[config.mk]
export PLATFORM = asap7
export DESIGN_NAME = inst_dispatcher_flat
export DESIGN_NICKNAME = d
export VERILOG_FILES = /design/src/rtl/inst_dispatcher_if.sv /design/src/rtl/inst_dispatcher.sv /design/src/flat_wrapper.sv
export SDC_FILE = /design/constraint.sdc
export NUM_CORES = 1
export LEC_CHECK = 0
export BUFFER_PORTS_ARGS = -buffer_cell BUFx2_ASAP7_75t_R
export CELL_PAD_IN_SITES_DETAIL_PLACEMENT = 0
export CELL_PAD_IN_SITES_GLOBAL_PLACEMENT = 1
export CORE_MARGIN = 1.5
export CORE_UTILIZATION = 53
export CORNER = TC
export DETAILED_ROUTE_END_ITERATION = 8
export PLACE_DENSITY = 0.91
export RECOVER_POWER = 50
export SKIP_CTS_REPAIR_TIMING = 1
export SYNTH_ARGS = -nofsm -noshare
export SYNTH_HDL_FRONTEND = slang
export SYNTH_SLANG_ARGS = --single-unit
[constraint.sdc]
# times in ps, capacitances in fF
create_clock -name clk -period 935 [get_ports clk]
set_input_delay 280.5 -clock clk [delete_from_list [all_inputs] [get_ports clk]]
set_output_delay 280.5 -clock clk [all_outputs]
set_load 3 [all_outputs]
[src/rtl/inst_dispatcher_if.sv]
`default_nettype none
// +----------------------------------------------------------------------+
// | inst_dispatcher_if : fetch-port handshake between issuer and ctrl    |
// | rev 1.0                                                              |
// +----------------------------------------------------------------------+
interface inst_dispatcher_if #(
    parameter int INST_WIDTH = 27
);
    logic [INST_WIDTH-1:0] inst;
    logic                  inst_valid;
    logic                  ctrl_ready;
    logic                  ctrl_done;

    modport master (output inst, output inst_valid, input ctrl_ready, input ctrl_done);
    modport slave  (input inst, input inst_valid, output ctrl_ready, output ctrl_done);
endinterface
`default_nettype wire

[src/rtl/inst_dispatcher.sv]
`default_nettype none
// +----------------------------------------------------------------------+
// | inst_dispatcher : host FIFO + IDLE/ISSUE/WAIT issuer with watchdog   |
// | rev 1.0                                                              |
// +----------------------------------------------------------------------+
module inst_dispatcher #(
    parameter int INST_WIDTH = 27,
    parameter int DEPTH      = 8,
    parameter int CNT_WIDTH  = 16,
    parameter int TIMEOUT    = 4096
) (
    input  logic                       clk,
    input  logic                       rstn,
    input  logic                       host_wr_en,
    input  logic [INST_WIDTH-1:0]      host_wr_data,
    output logic                       host_full,
    output logic [$clog2(DEPTH):0]     fifo_level,
    input  logic                       run,
    input  logic                       clr_status,
    inst_dispatcher_if.master          fetch,
    output logic                       busy,
    output logic [CNT_WIDTH-1:0]       issued_cnt,
    output logic [CNT_WIDTH-1:0]       done_cnt,
    output logic                       overflow,
    output logic                       timeout
);
    localparam int PTR_W = $clog2(DEPTH);
    localparam int LVL_W = PTR_W + 1;
    localparam int WD_W  = $clog2(TIMEOUT + 1);
    localparam logic [WD_W-1:0] WD_LAST = WD_W'(TIMEOUT - 1);

    typedef enum logic [1:0] {
        ST_IDLE  = 2'd0,
        ST_ISSUE = 2'd1,
        ST_WAIT  = 2'd2
    } state_t;

    state_t                state, state_nxt;
    logic [INST_WIDTH-1:0] mem [DEPTH];
    logic [PTR_W-1:0]      wr_ptr, rd_ptr;
    logic [WD_W-1:0]       wdog;
    logic                  push, pop, handshake, done_hit, wd_expire;

    assign push      = host_wr_en && !host_full;
    assign host_full = (fifo_level == LVL_W'(DEPTH));
    assign busy      = (state != ST_IDLE);

    always_ff @(posedge clk or negedge rstn) begin
        if (!rstn) state <= ST_IDLE;
        else       state <= state_nxt;
    end

    always_comb begin
        state_nxt = state;
        pop       = 1'b0;
        handshake = 1'b0;
        done_hit  = 1'b0;
        wd_expire = 1'b0;
        case (state)
            ST_IDLE: begin
                if (run && fifo_level != '0) begin
                    pop       = 1'b1;
                    state_nxt = ST_ISSUE;
                end
            end
            ST_ISSUE: begin
                if (fetch.ctrl_ready && fetch.inst_valid) begin
                    handshake = 1'b1;
                    state_nxt = ST_WAIT;
                end
            end
            ST_WAIT: begin
                // A completion on the expiry cycle still counts as a completion.
                if (fetch.ctrl_done) begin
                    done_hit  = 1'b1;
                    state_nxt = ST_IDLE;
                end else if (wdog == WD_LAST) begin
                    wd_expire = 1'b1;
                    state_nxt = ST_IDLE;
                end
            end
            default: state_nxt = ST_IDLE;
        endcase
    end

    always_ff @(posedge clk) begin
        if (push) mem[wr_ptr] <= host_wr_data;
    end

    always_ff @(posedge clk or negedge rstn) begin
        if (!rstn) begin
            wr_ptr     <= '0;
            rd_ptr     <= '0;
            fifo_level <= '0;
        end else begin
            if (push) wr_ptr <= wr_ptr + PTR_W'(1);
            if (pop)  rd_ptr <= rd_ptr + PTR_W'(1);
            case ({push, pop})
                2'b10:   fifo_level <= fifo_level + LVL_W'(1);
                2'b01:   fifo_level <= fifo_level - LVL_W'(1);
                default: fifo_level <= fifo_level;
            endcase
        end
    end

    always_ff @(posedge clk or negedge rstn) begin
        if (!rstn) begin
            fetch.inst       <= '0;
            fetch.inst_valid <= 1'b0;
            wdog             <= '0;
        end else begin
            if (pop) begin
                fetch.inst       <= mem[rd_ptr];
                fetch.inst_valid <= 1'b1;
            end else if (handshake) begin
                fetch.inst_valid <= 1'b0;
            end
            if (handshake)             wdog <= '0;
            else if (state == ST_WAIT) wdog <= wdog + WD_W'(1);
        end
    end

    // Clearing wins over any same-cycle increment or sticky set.
    always_ff @(posedge clk or negedge rstn) begin
        if (!rstn) begin
            issued_cnt <= '0;
            done_cnt   <= '0;
            overflow   <= 1'b0;
            timeout    <= 1'b0;
        end else if (clr_status) begin
            issued_cnt <= '0;
            done_cnt   <= '0;
            overflow   <= 1'b0;
            timeout    <= 1'b0;
        end else begin
            if (handshake)               issued_cnt <= issued_cnt + CNT_WIDTH'(1);
            if (done_hit)                done_cnt   <= done_cnt + CNT_WIDTH'(1);
            if (host_wr_en && host_full) overflow   <= 1'b1;
            if (wd_expire)               timeout    <= 1'b1;
        end
    end
endmodule
`default_nettype wire

[src/flat_wrapper.sv]
// flat-port wrapper written by rule: the top's interface ports become plain ports
module inst_dispatcher_flat 
#(
    parameter int INST_WIDTH = 27,
    parameter int DEPTH      = 8,
    parameter int CNT_WIDTH  = 16,
    parameter int TIMEOUT    = 4096
)
  (clk, rstn, host_wr_en, host_wr_data, host_full, fifo_level, run, clr_status, busy, issued_cnt, done_cnt, overflow, timeout, fetch_inst, fetch_inst_valid, fetch_ctrl_ready, fetch_ctrl_done);
  inst_dispatcher_if #(.INST_WIDTH(INST_WIDTH)) fetch_i ();
  input  logic clk;
  input  logic rstn;
  input  logic host_wr_en;
  input  logic [INST_WIDTH-1:0] host_wr_data;
  output logic host_full;
  output logic [$clog2(DEPTH):0] fifo_level;
  input  logic run;
  input  logic clr_status;
  output logic busy;
  output logic [CNT_WIDTH-1:0] issued_cnt;
  output logic [CNT_WIDTH-1:0] done_cnt;
  output logic overflow;
  output logic timeout;
  output wire logic [$bits(fetch_i.inst)-1:0] fetch_inst;
  output wire logic [$bits(fetch_i.inst_valid)-1:0] fetch_inst_valid;
  input wire logic [$bits(fetch_i.ctrl_ready)-1:0] fetch_ctrl_ready;
  input wire logic [$bits(fetch_i.ctrl_done)-1:0] fetch_ctrl_done;
  assign fetch_inst = fetch_i.inst;
  assign fetch_inst_valid = fetch_i.inst_valid;
  assign fetch_i.ctrl_ready = fetch_ctrl_ready;
  assign fetch_i.ctrl_done = fetch_ctrl_done;
  inst_dispatcher #(.INST_WIDTH(INST_WIDTH), .DEPTH(DEPTH), .CNT_WIDTH(CNT_WIDTH), .TIMEOUT(TIMEOUT)) u_core (.clk(clk), .rstn(rstn), .host_wr_en(host_wr_en), .host_wr_data(host_wr_data), .host_full(host_full), .fifo_level(fifo_level), .run(run), .clr_status(clr_status), .fetch(fetch_i), .busy(busy), .issued_cnt(issued_cnt), .done_cnt(done_cnt), .overflow(overflow), .timeout(timeout));
endmodule
==> metrics.md, run 1 <==
| Metric | Value |
|---|---|
| M3 WL post-DR | `1.82 mm` |
| Unrepaired setup endpoints after global routing | `no` |
| DR pass1 iterations | `4` |
| NumNets Final | `1653` |
| Final hold vios | `0` |
| First DRT Iteration DRCs | `253` |
| Area leader, netlist | `DFFHQNx1` |
| Grt M2 use | `21.0%` |
| FF-to-FF End | `u_core.fetch.inst[19]` |
| Total Wirelength | `3.73 mm` |
| Hold Crit Depth | `1` |
| DRC Markers | `0` |
| Worst min-delay path class | `register to register` |
| M4 wire len | `312 um` |
| Vias in the first global route | `11700` |
| GRT M4 Usage | `1.95%` |
| Status | `finished clean` |
| Startpoint types | `register` |
| Pleak | `0.162 uW` |
| Max Fanout on Critical Path | `5` |
| Synth Warn # | `1` |
| WP data arrival | `270 ps` |
| Antenna diodes | `0` |
| Required time of the critical path | `655 ps` |
| Worst reg2reg path depth | `6` |
| IO buf count | `101` |
| # IOs | `102` |
| Initial Utilization | `53.8%` |
| DR vias | `12900` |
| Std-Cell Core Area | `372 um^2` |
| CTS root buf | `BUFx4` |
| Seq cells post-synth | `303` |
| Syn_area_per_cell | `0.136 um^2` |
| Max clock buf depth | `3` |
| Synth top cells by count | `AO21x1, NOR2x1, DFFHQNx1` |
| Main synth FF type | `DFFHQNx1` |
| Crit path time final | `550 ps` |
| Clock latency on the worst-skew pair | `96 ps` |
| Transition time of the tightest slew-check pin | `277 ps` |
| TritonCTS clock tree | `built` |
| FF-to-FF setup slack | `472 ps` |
| Post-synth top area share | `31.5%` |
| Clock-pin slew on the worst setup and hold paths | `16 ps` |
| Final slew viol count | `0` |
| Setup TNS | `0 ps` |
| Maximum capacitance violations | `0` |
| Number of cell rows | `71` |
| Antenna-violating nets left | `0` |
| Grt peak-use layer | `M2` |
| Overflow after GRT | `0` |
| WS Path Type | `register to primary output` |
| Crit. End Element | `primary output` |
| Pwr dens | `8520 nW/um^2` |
| Synth cell types | `29` |
| Tcrit/Tclk final | `58.8%` |
| Area growth syn-to-layout | `8.43%` |
| RePlAce Congestion | `0.553` |
| Gate Count Post-Synth | `1475` |
| Hold Startpoint | `u_core.timeout` |
| Detailed placer's ending HPWL | `2.33 mm` |
| Hold Slack | `58.0 ps` |
| Hold Crit Endpoint | `u_core.timeout` |
| Asr flop ratio synth | `28.7%` |
| Critical Path Start | `u_core.fifo_level[0]` |
| Rel. slew slack | `13.6%` |
| Share of post-route cells with drive strength above 1 | `21.9%` |
| Synth top area cells | `DFFHQNx1, DFFASRHQNx1, AO21x1` |
| FILL cells | `1896` |
| Die Footprint | `503 um^2` |
| Final setup vio count | `0` |
| Max Clock Skew | `7.49 ps` |
| Sink Count | `303` |
| Pin count of the biggest net entering global routing | `111` |
| Top-count cell post-synth | `AO21x1` |
| GRT M3 Usage | `17.9%` |
| Die span in y | `22.4 um` |
| GRT Util Overall | `8.83%` |
| Peak Freq | `1820 MHz` |
| Sequential element share of the synthesized area | `48.0%` |
| M2 Wirelength | `1.47 mm` |
| Max H-tree Level | `2` |
| Die width | `22.4 um` |
| Routed wire per std cell | `2.09 um` |
| Syn Std Cell Area | `200 um^2` |
| TritonCTS Buffers | `38` |
| Vias per Instance | `7.19` |
| Critical R2R Launch | `u_core.rd_ptr[0]` |
| Global-route wire length before repair | `5.93 mm` |
| Worst vdd ir | `3140 uV` |
## where the power goes
group	leakage, uW	switching (uW)	internal (uW)
clock	0.0113	133	170
sequential	0.0637	137	670
combinational	0.0872	361	375
total	0.162	631	1220
## worst max path at each step
stage | endpoint | slack, ps | cells after the start
3_3_place_gp | u_core.mem[1][10] | 333 | 6
2_1_floorplan | u_core.fifo_level[2] | 436 | 8
4_1_cts | host_full | 380 | 3
5_1_grt | host_full | 370 | 3
6_report | host_full | 385 | 3
3_5_place_dp | u_core.mem[1][1] | 331 | 5
## metrics by stage
stage | cell area, um^2 | util [%] | worst slack [ps] | cells | total power (uW)
after global placement | 208 | 56.0 | 333 | 1720 | 1540
after CTS | 217 | 58.4 | 380 | 1788 | 1850
after detailed placement | 208 | 56.0 | 331 | 1720 | 1550
after floorplan | 204 | - | 436 | 1561 | 1470
after global routing | 217 | 58.4 | 370 | 1788 | 1910
final | 217 | 58.4 | 385 | 1788 | 1850
## cells by family (layout without fill, tap and decap cells)
family	Yosys count	in the layout	share of synthesized area, %
AOI/OAI and AO/OA	368	368	18.3
and+or+nand+nor	538	538	24.1
xor gates and xnor gates	26	26	2.15
other	1	87	0.0219
buffers and inverters	238	323	7.34
DFF	303	303	48.0
adders and majority gates	1	1	0.102
## final cells by class
type | instances | area (um^2) | area share (%)
Clock buffer | 67 | 8.88 | 4.09
Clock inverter | 1 | 0.0729 | 0.0336
Inverter | 141 | 6.21 | 2.86
Multi-Input combinational cell | 933 | 89.3 | 41.2
Sequential cell | 303 | 96.0 | 44.3
Tap cell | 142 | 4.14 | 1.91
Tie cell | 87 | 3.81 | 1.75
Timing Repair Buffer | 114 | 8.47 | 3.91
## critical path, stage by stage (launching register included)
cell         delay, ps
DFFASRHQNx1         84
NAND3x2             34
NOR2x1              24
BUFx2               32
## sequential cells by signal (all words and copies together), names as in the netlist
name / count
u_core.fetch.inst: 27
u_core.overflow: 1
u_core.mem: 216
u_core.rd_ptr: 3
u_core.fetch.inst_valid: 1
u_core.fifo_level: 4
u_core.timeout: 1
u_core.wr_ptr: 3
u_core.issued_cnt: 16
u_core.state: 2
u_core.done_cnt: 16
u_core.wdog: 13
## layer usage
layer	vias up	share of wire, %
M6	0	0
M1	5065	-
M4	128	8.4
M2	7021	40
M7	-	0
M3	644	49
M5	0	3.4
## placed cells by master (no fill, tap or decap)
cell	count
OA21x2	34
NAND2x1	176
OAI21x1	16
DFFASRHQNx1	87
TIEHIx1	87
BUFx4f	4
BUFx3	6
BUFx8	36
XNOR2x2	16
AO21x1	228
INVx4	1
OR4x1	45
AND2x2	27
BUFx4	5
INVx1	140
AND2x4	1
NOR2x1	224
OR2x2	11
BUFx2	129
AO33x2	27
AND3x1	22
AND4x1	4
OR3x1	20
XOR2x2	1
XNOR2x1	9
FAx1	1
BUFx6f	1
NAND3x2	1
DFFHQNx1	216
OR5x1	7
INVx3	1
AOI21x1	4
OA211x2	59
Power figures use the tool's default switching activity.
==> run 2, diff against run 1 <==
--- a/config.mk
+++ b/config.mk
@@ -5,14 +5,15 @@
 export SDC_FILE = /design/constraint.sdc
 export NUM_CORES = 1
 export LEC_CHECK = 0
+export ABC_AREA = 1
 export BUFFER_PORTS_ARGS = -buffer_cell BUFx2_ASAP7_75t_R
 export CELL_PAD_IN_SITES_DETAIL_PLACEMENT = 0
 export CELL_PAD_IN_SITES_GLOBAL_PLACEMENT = 1
 export CORE_MARGIN = 1.5
-export CORE_UTILIZATION = 53
+export CORE_UTILIZATION = 44
 export CORNER = TC
 export DETAILED_ROUTE_END_ITERATION = 8
-export PLACE_DENSITY = 0.91
+export PLACE_DENSITY = 0.82
 export RECOVER_POWER = 50
 export SKIP_CTS_REPAIR_TIMING = 1
 export SYNTH_ARGS = -nofsm -noshare
==> constraint.sdc (replaced) <==
# times in ps, capacitances in fF
create_clock -name clk -period 450 [get_ports clk]
set_input_delay 135 -clock clk [delete_from_list [all_inputs] [get_ports clk]]
set_output_delay 135 -clock clk [all_outputs]
set_load 3 [all_outputs]
==> metrics.md, run 2 <==
| Metric | Value |
|---|---|
| Grt peak-use layer | `M2` |
| Most flop-heavy register | `u_core.mem` |
| Routed wire per std cell | `2.21 um (+5.9%)` |
| WP data arrival | `247 ps (-23 ps)` |
| NumNets Final | `1688 (+2.1%)` |
| Vias per Instance | `7.30 (+1.5%)` |
| Biggest regs | `u_core.mem: 216 flops, u_core.fetch.inst: 27 flops` |
| Gate Count Post-Synth | `1510 (+2.4%)` |
| GRT M4 Usage | `1.29% (-0.65 points)` |
| Syn_area_per_cell | `0.135 um^2 (-0.12%)` |
| Synth cell types | `35 (+21%)` |
| Leading cell types in the layout, fill and taps excluded | `AO21x1, NOR2x1, DFFHQNx1` |
| Sink Count | `303 (unchanged)` |
| Total Wirelength | `4.03 mm (+8.0%)` |
| Top-count cell post-synth | `AO21x1` |
| Setup TNS | `0 ps (unchanged)` |
| RePlAce Congestion | `0.538 (-2.8%)` |
| Max Clock Skew | `9.97 ps (+2.48 ps)` |
| Share of post-route cells with drive strength above 1 | `15.8% (-6.1 points)` |
| Final slew viol count | `88 (+88)` |
| Die Footprint | `603 um^2 (+20%)` |
| Main synth FF type | `DFFHQNx1` |
| Synth top area cells | `DFFHQNx1, DFFASRHQNx1, AO21x1` |
| DR pass1 iterations | `4 (unchanged)` |
| Die width | `24.6 um (+9.5%)` |
| Area leader, netlist | `DFFHQNx1` |
| Worst min-delay path class | `register to register` |
| Die span in y | `24.6 um (+9.5%)` |
| # IOs | `102 (unchanged)` |
| Overflow after GRT | `0 (unchanged)` |
| Commonest non-fill, non-tap cell in the layout | `AO21x1` |
| Sequential element share of the synthesized area | `46.9% (-1.1 points)` |
| FILL cells | `2307 (+22%)` |
| Unrepaired setup endpoints after global routing | `no` |
| Max H-tree Level | `1 (-1)` |
| Pin count of the biggest net entering global routing | `110 (-0.90%)` |
| TritonCTS Buffers | `18 (-53%)` |
| Peak Freq | `2620 MHz` |
| Violated checks | `max-slew violations` |
| Tcrit/Tclk final | `84.9%` |
| DRC Markers | `0 (unchanged)` |
| IO buf count | `101 (unchanged)` |
| Initial Utilization | `44.5% (-9.3 points)` |
| Rel. slew slack | `-28.9% (-42 points)` |
| Area growth syn-to-layout | `8.19%` |
| Grt M2 use | `19.4% (-1.6 points)` |
| DR vias | `13300 (+3.5%)` |
| Pwr dens | `17700 nW/um^2 (+110%)` |
| Clock latency on the worst-skew pair | `89 ps (-7 ps)` |
| Detailed placer's ending HPWL | `2.51 mm (+7.8%)` |
| Required time of the critical path | `315 ps (-339 ps)` |
| Final hold vios | `0 (unchanged)` |
| Transition time of the tightest slew-check pin | `412 ps (+136 ps)` |
| Status | `finished, violations left` |
| TritonCTS clock tree | `built` |
| Synth top cells by count | `AO21x1, NOR2x1, DFFHQNx1` |
| Maximum capacitance violations | `0 (unchanged)` |
| GRT Util Overall | `7.84% (-0.99 points)` |
| Max clock buf depth | `3 (unchanged)` |
| Std-Cell Core Area | `460 um^2 (+24%)` |
| First DRT Iteration DRCs | `311 (+23%)` |
| Crit path time final | `382 ps` |
| Pleak | `0.160 uW (-1.5%)` |
| GRT M3 Usage | `15.7% (-2.2 points)` |
| Vias in the first global route | `12300 (+5.2%)` |
| Syn Std Cell Area | `204 um^2 (+2.2%)` |
| WS Path Type | `register to primary output` |
| Crit. End Element | `primary output` |
| Antenna diodes | `0 (unchanged)` |
| Number of cell rows | `79 (+11%)` |
| Seq cells post-synth | `303 (unchanged)` |
| Synth Warn # | `1 (unchanged)` |
| CTS root buf | `BUFx8` |
| Final setup vio count | `0 (unchanged)` |
| Max reg flops | `216 (unchanged)` |
| Asr flop ratio synth | `28.7% (unchanged)` |
| Post-synth top area share | `30.8% (-0.69 points)` |
| Global-route wire length before repair | `6.35 mm (+7.2%)` |
| FF-to-FF setup slack | `74 ps (-398 ps)` |
| Final core area utilization | `48.1% (-10 points)` |
| Antenna-violating nets left | `0 (unchanged)` |
| Max Fanout on Critical Path | `4 (-1)` |
| Clock-pin slew on the worst setup and hold paths | `16 ps (about the same)` |
| Startpoint types | `register` |
| Worst vdd ir | `10200 uV (+230%)` |
## run 2: changes by cell type after synthesis, sizes merged, moves of 25 or more
cell and change:
AO21 +145, AO33 -27, AOI221 +28, INV +45, NAND2 -115, NOR2 +36, OA211 -29, OAI22 +28
OR4 -42, XNOR2 -25
## run 2: cells by family (layout without fill, tap and decap cells)
logic type	count (synthesis)	after routing	synth area share, %
AO/OA/AOI/OAI	523	523	26.2
XOR/XNOR	8	8	0.627
adder cells (fa/ha/maj)	1	1	0.0998
buffers and inverters	281	350	8.55
flip-flops	303	303	46.9
other	1	87	0.0214
AND/OR/NAND/NOR	393	393	17.6
## run 2: metrics by stage
stage | instance area, um^2 | total power, uW | hold slack [ps] | cells | setup slack [ps]
after floorplan | 208 | 3140 | 55.8 | 1596 | 102
after global placement | 214 | 3320 | 57.7 | 1791 | 62.5
after detailed placement | 214 | 3340 | 57.6 | 1791 | 58.7
after CTS | 222 | 3940 | 57.5 | 1823 | 68.1
after global routing | 221 | 4060 | 58.9 | 1823 | 55.8
final | 221 | 3910 | 57.4 | 1823 | 67.9
## run 2: power breakdown
part / internal [uW] / leakage, uW / switching (uW)
combinational: 810 / 0.0853 / 844
clock: 331 / 0.0112 / 280
sequential: 1390 / 0.0633 / 256
## run 2: worst max-delay path, stage by stage, from the launching register on
cell	delay [ps]
DFFASRHQNx1	66
AND3x1	42
AND2x2	28
BUFx2	23
## run 2: routing by layer
| layer | vias to the layer above | wire, um |
|---|---|---|
| M7 | - | 0 |
| M5 | 0 | 127 |
| M1 | 5174 | - |
| M2 | 7407 | 1680 |
| M3 | 636 | 1890 |
| M6 | 0 | 0 |
| M4 | 85 | 330 |
## run 2: final cells by class
class | instances | area (um^2) | area share (%)
sequential | 303 | 96.0 | 43.4
tap | 158 | 4.61 | 2.08
multi-input combinational | 925 | 90.8 | 41.0
timing repair buffer | 132 | 10.3 | 4.66
clock buffer | 29 | 7.10 | 3.21
inverter | 186 | 8.19 | 3.70
clock inverter | 3 | 0.510 | 0.231
tie | 87 | 3.81 | 1.72
## run 2: final timing paths
path | start | end | cells after the start
max in group asynchronous | rstn | u_core.fetch.inst[5] | 2
setup / recovery | u_core.fifo_level[0] | host_full | 3
hold reg to reg | u_core.fetch.inst[22] | u_core.fetch.inst[22] | 1
hold / removal | u_core.fetch.inst[22] | u_core.fetch.inst[22] | 1
setup reg to reg | u_core.fifo_level[0] | u_core.rd_ptr[2] | 6
min in group asynchronous | rstn | u_core.issued_cnt[15] | 2
==> run 3, diff against run 2 <==
--- a/config.mk
+++ b/config.mk
@@ -5,15 +5,15 @@
 export SDC_FILE = /design/constraint.sdc
 export NUM_CORES = 1
 export LEC_CHECK = 0
-export ABC_AREA = 1
+export ABC_AREA = 0
 export BUFFER_PORTS_ARGS = -buffer_cell BUFx2_ASAP7_75t_R
 export CELL_PAD_IN_SITES_DETAIL_PLACEMENT = 0
 export CELL_PAD_IN_SITES_GLOBAL_PLACEMENT = 1
 export CORE_MARGIN = 1.5
-export CORE_UTILIZATION = 44
+export CORE_UTILIZATION = 49
 export CORNER = TC
 export DETAILED_ROUTE_END_ITERATION = 8
-export PLACE_DENSITY = 0.82
+export PLACE_DENSITY = 0.86
 export RECOVER_POWER = 50
 export SKIP_CTS_REPAIR_TIMING = 1
 export SYNTH_ARGS = -nofsm -noshare
==> constraint.sdc (replaced) <==
# times in ps, capacitances in fF
create_clock -name clk -period 390 [get_ports clk]
set_input_delay 117 -clock clk [delete_from_list [all_inputs] [get_ports clk]]
set_output_delay 117 -clock clk [all_outputs]
set_load 3 [all_outputs]
==> metrics.md, run 3 (synthesis gave the netlist of run 1 again) <==
| Metric | Value |
|---|---|
| Critical path's largest stage delay | `79 ps (+13 ps)` |
| Routed wire per std cell | `2.13 um (-3.4%)` |
| First DRT Iteration DRCs | `326 (+4.8%)` |
| Total Wirelength | `3.85 mm (-4.4%)` |
| Commonest non-fill, non-tap cell in the layout | `AO21x1` |
| Top delay family on crit path | `flip-flops` |
| Detailed placer's ending HPWL | `2.38 mm (-5.2%)` |
| NumNets Final | `1667 (-1.2%)` |
| Tcrit/Tclk final | `96.1%` |
| Antenna diodes | `0 (unchanged)` |
| Final Cell Area | `219 um^2 (-1.2%)` |
| # IOs | `102 (unchanged)` |
| Max clock buf depth | `3 (unchanged)` |
| Max Clock Skew | `7.52 ps (-2.45 ps)` |
| Transition time of the tightest slew-check pin | `217 ps (-196 ps)` |
| Antenna-violating nets left | `0 (unchanged)` |
| DP Cell Count | `1737 (-3.0%)` |
| Global-route wire length before repair | `6.00 mm (-5.6%)` |
| Most flop-heavy register | `u_core.mem` |
| Initial Utilization | `49.7% (+5.2 points)` |
| TritonCTS clock tree | `built` |
| Final cell count without fillers | `1804 (-1.0%)` |
| Final slew viol count | `0 (-100%)` |
| Required time of the critical path | `273 ps (-42 ps)` |
| Setup TNS | `0 ps (unchanged)` |
| WS Path Type | `register to primary output` |
| Maximum capacitance violations | `0 (unchanged)` |
| Die width | `23.2 um (-5.5%)` |
| Hold Crit Depth | `2 (+1)` |
| Peak Freq | `2670 MHz` |
| Die Footprint | `538 um^2 (-11%)` |
| DR pass1 iterations | `6 (+2)` |
| Die span in y | `23.2 um (-5.5%)` |
| Vias in the first global route | `11400 (-7.1%)` |
| IO buf count | `101 (unchanged)` |
| Pin count of the biggest net entering global routing | `111 (+0.91%)` |
| Worst vdd ir | `5840 uV (-43%)` |
| GRT Util Overall | `8.55% (+0.71 points)` |
| DR vias | `12900 (-3.0%)` |
| Clock latency on the worst-skew pair | `100 ps (+10 ps)` |
| Leading cell types in the layout, fill and taps excluded | `AO21x1, NOR2x1, DFFHQNx1` |
| Critical-path cell list | `NAND3x2, NOR2x2, BUFx2` |
| RePlAce Congestion | `0.565 (+5.0%)` |
| Unrepaired setup endpoints after global routing | `no` |
| TritonCTS Buffers | `38 (+20)` |
| Std-Cell Core Area | `402 um^2 (-12%)` |
| Number of cell rows | `74 (-6.3%)` |
| Buf+Inv Stages, Crit Path | `1 (unchanged)` |
| Startpoint types | `register` |
| Max Fanout on Critical Path | `4 (unchanged)` |
| Vias per Instance | `7.15 (-2.0%)` |
| DP Area | `210 um^2 (-2.0%)` |
| Share of post-route cells with drive strength above 1 | `22.4% (+6.6 points)` |
| Critical path depth | `3 (unchanged)` |
| Final setup vio count | `0 (unchanged)` |
| Max reg flops | `216 (unchanged)` |
| DRC Markers | `0 (unchanged)` |
| Clock-pin slew on the worst setup and hold paths | `16 ps (about the same)` |
| Final hold vios | `0 (unchanged)` |
| CP max stage cell | `DFFASRHQNx1` |
| CTS root buf | `BUFx4` |
| Biggest regs | `u_core.mem: 216 flops, u_core.fetch.inst: 27 flops` |
| Max H-tree Level | `2 (+1)` |
| Worst min-delay path class | `primary input to register` |
| Final core area utilization | `54.3% (+6.2 points)` |
| Pleak | `0.165 uW (+3.1%)` |
| Overflow after GRT | `0 (unchanged)` |
| Area growth syn-to-layout | `9.30%` |
| Crit. End Element | `primary output` |
| WP data arrival | `258 ps (+11 ps)` |
| Worst reg2reg path depth | `7 (+1)` |
| Sink Count | `303 (unchanged)` |
| Crit path time final | `375 ps` |
| Pwr dens | `20400 nW/um^2 (+15%)` |
| Status | `finished clean` |
| Rel. slew slack | `32.3% (+61 points)` |
==> run 3: cell types whose count changed in the layout (fill, tap and decap cells not counted), moves of 27 or more <==
cell	change
AO21x1	-135
NAND2x1	+115
INVx1	-42
OR4x1	+42
NOR2x1	-34
BUFx8	+33
OA211x2	+29
AOI221x1	-28
OAI22x1	-28
AO33x2	+27
==> run 3: area by class of cell <==
| cell class | count | area (um^2) |
|---|---|---|
| Multi-Input combinational cell | 933 | 89.4 |
| Timing Repair Buffer | 128 | 10.1 |
| Inverter | 141 | 6.21 |
| Clock buffer | 62 | 8.69 |
| Clock inverter | 2 | 0.175 |
| Sequential cell | 303 | 96.0 |
| Fill cell | 2117 | 184 |
| Tap cell | 148 | 4.32 |
| Tie cell | 87 | 3.81 |
==> run 3: metrics by stage <==
| step | hold slack (ps) | power (uW) | setup WS [ps] |
|---|---|---|---|
| finish | 34.3 | 4450 | 15.0 |
| global route | 26.5 | 4610 | 1.92 |
| CTS | 29.7 | 4470 | -6.75 |
| detailed placement | 59.4 | 3750 | 35.7 |
| global placement | 58.3 | 3730 | 36.0 |
| floorplan | 55.7 | 3530 | 54.2 |
==> run 3: power breakdown <==
group / total, uW / switching [uW] / internal (uW)
sequential: 1930 / 323 / 1610
clock: 727 / 322 / 405
combinational: 1790 / 877 / 914
total: 4450 / 1520 / 2930
==> run 3: final timing paths <==
path / start / slack (ps) / to
hold reg to reg: u_core.timeout / 59 / u_core.timeout
min in group asynchronous: rstn / 49 / u_core.fetch.inst[20]
setup reg to reg: u_core.fifo_level[1] / 21 / u_core.mem[0][21]
max in group asynchronous: rstn / 187 / u_core.fetch.inst[10]
hold / removal: clr_status / 34 / u_core.done_cnt[13]
setup / recovery: u_core.fifo_level[1] / 15 / host_full
==> run 3: per-layer routing <==
layer	routed length, um	GRT usage, %
M7	0	0
M4	320	2.36
M5	133	2.16
M3	1850	16.9
M6	0	0
M2	1550	20.4
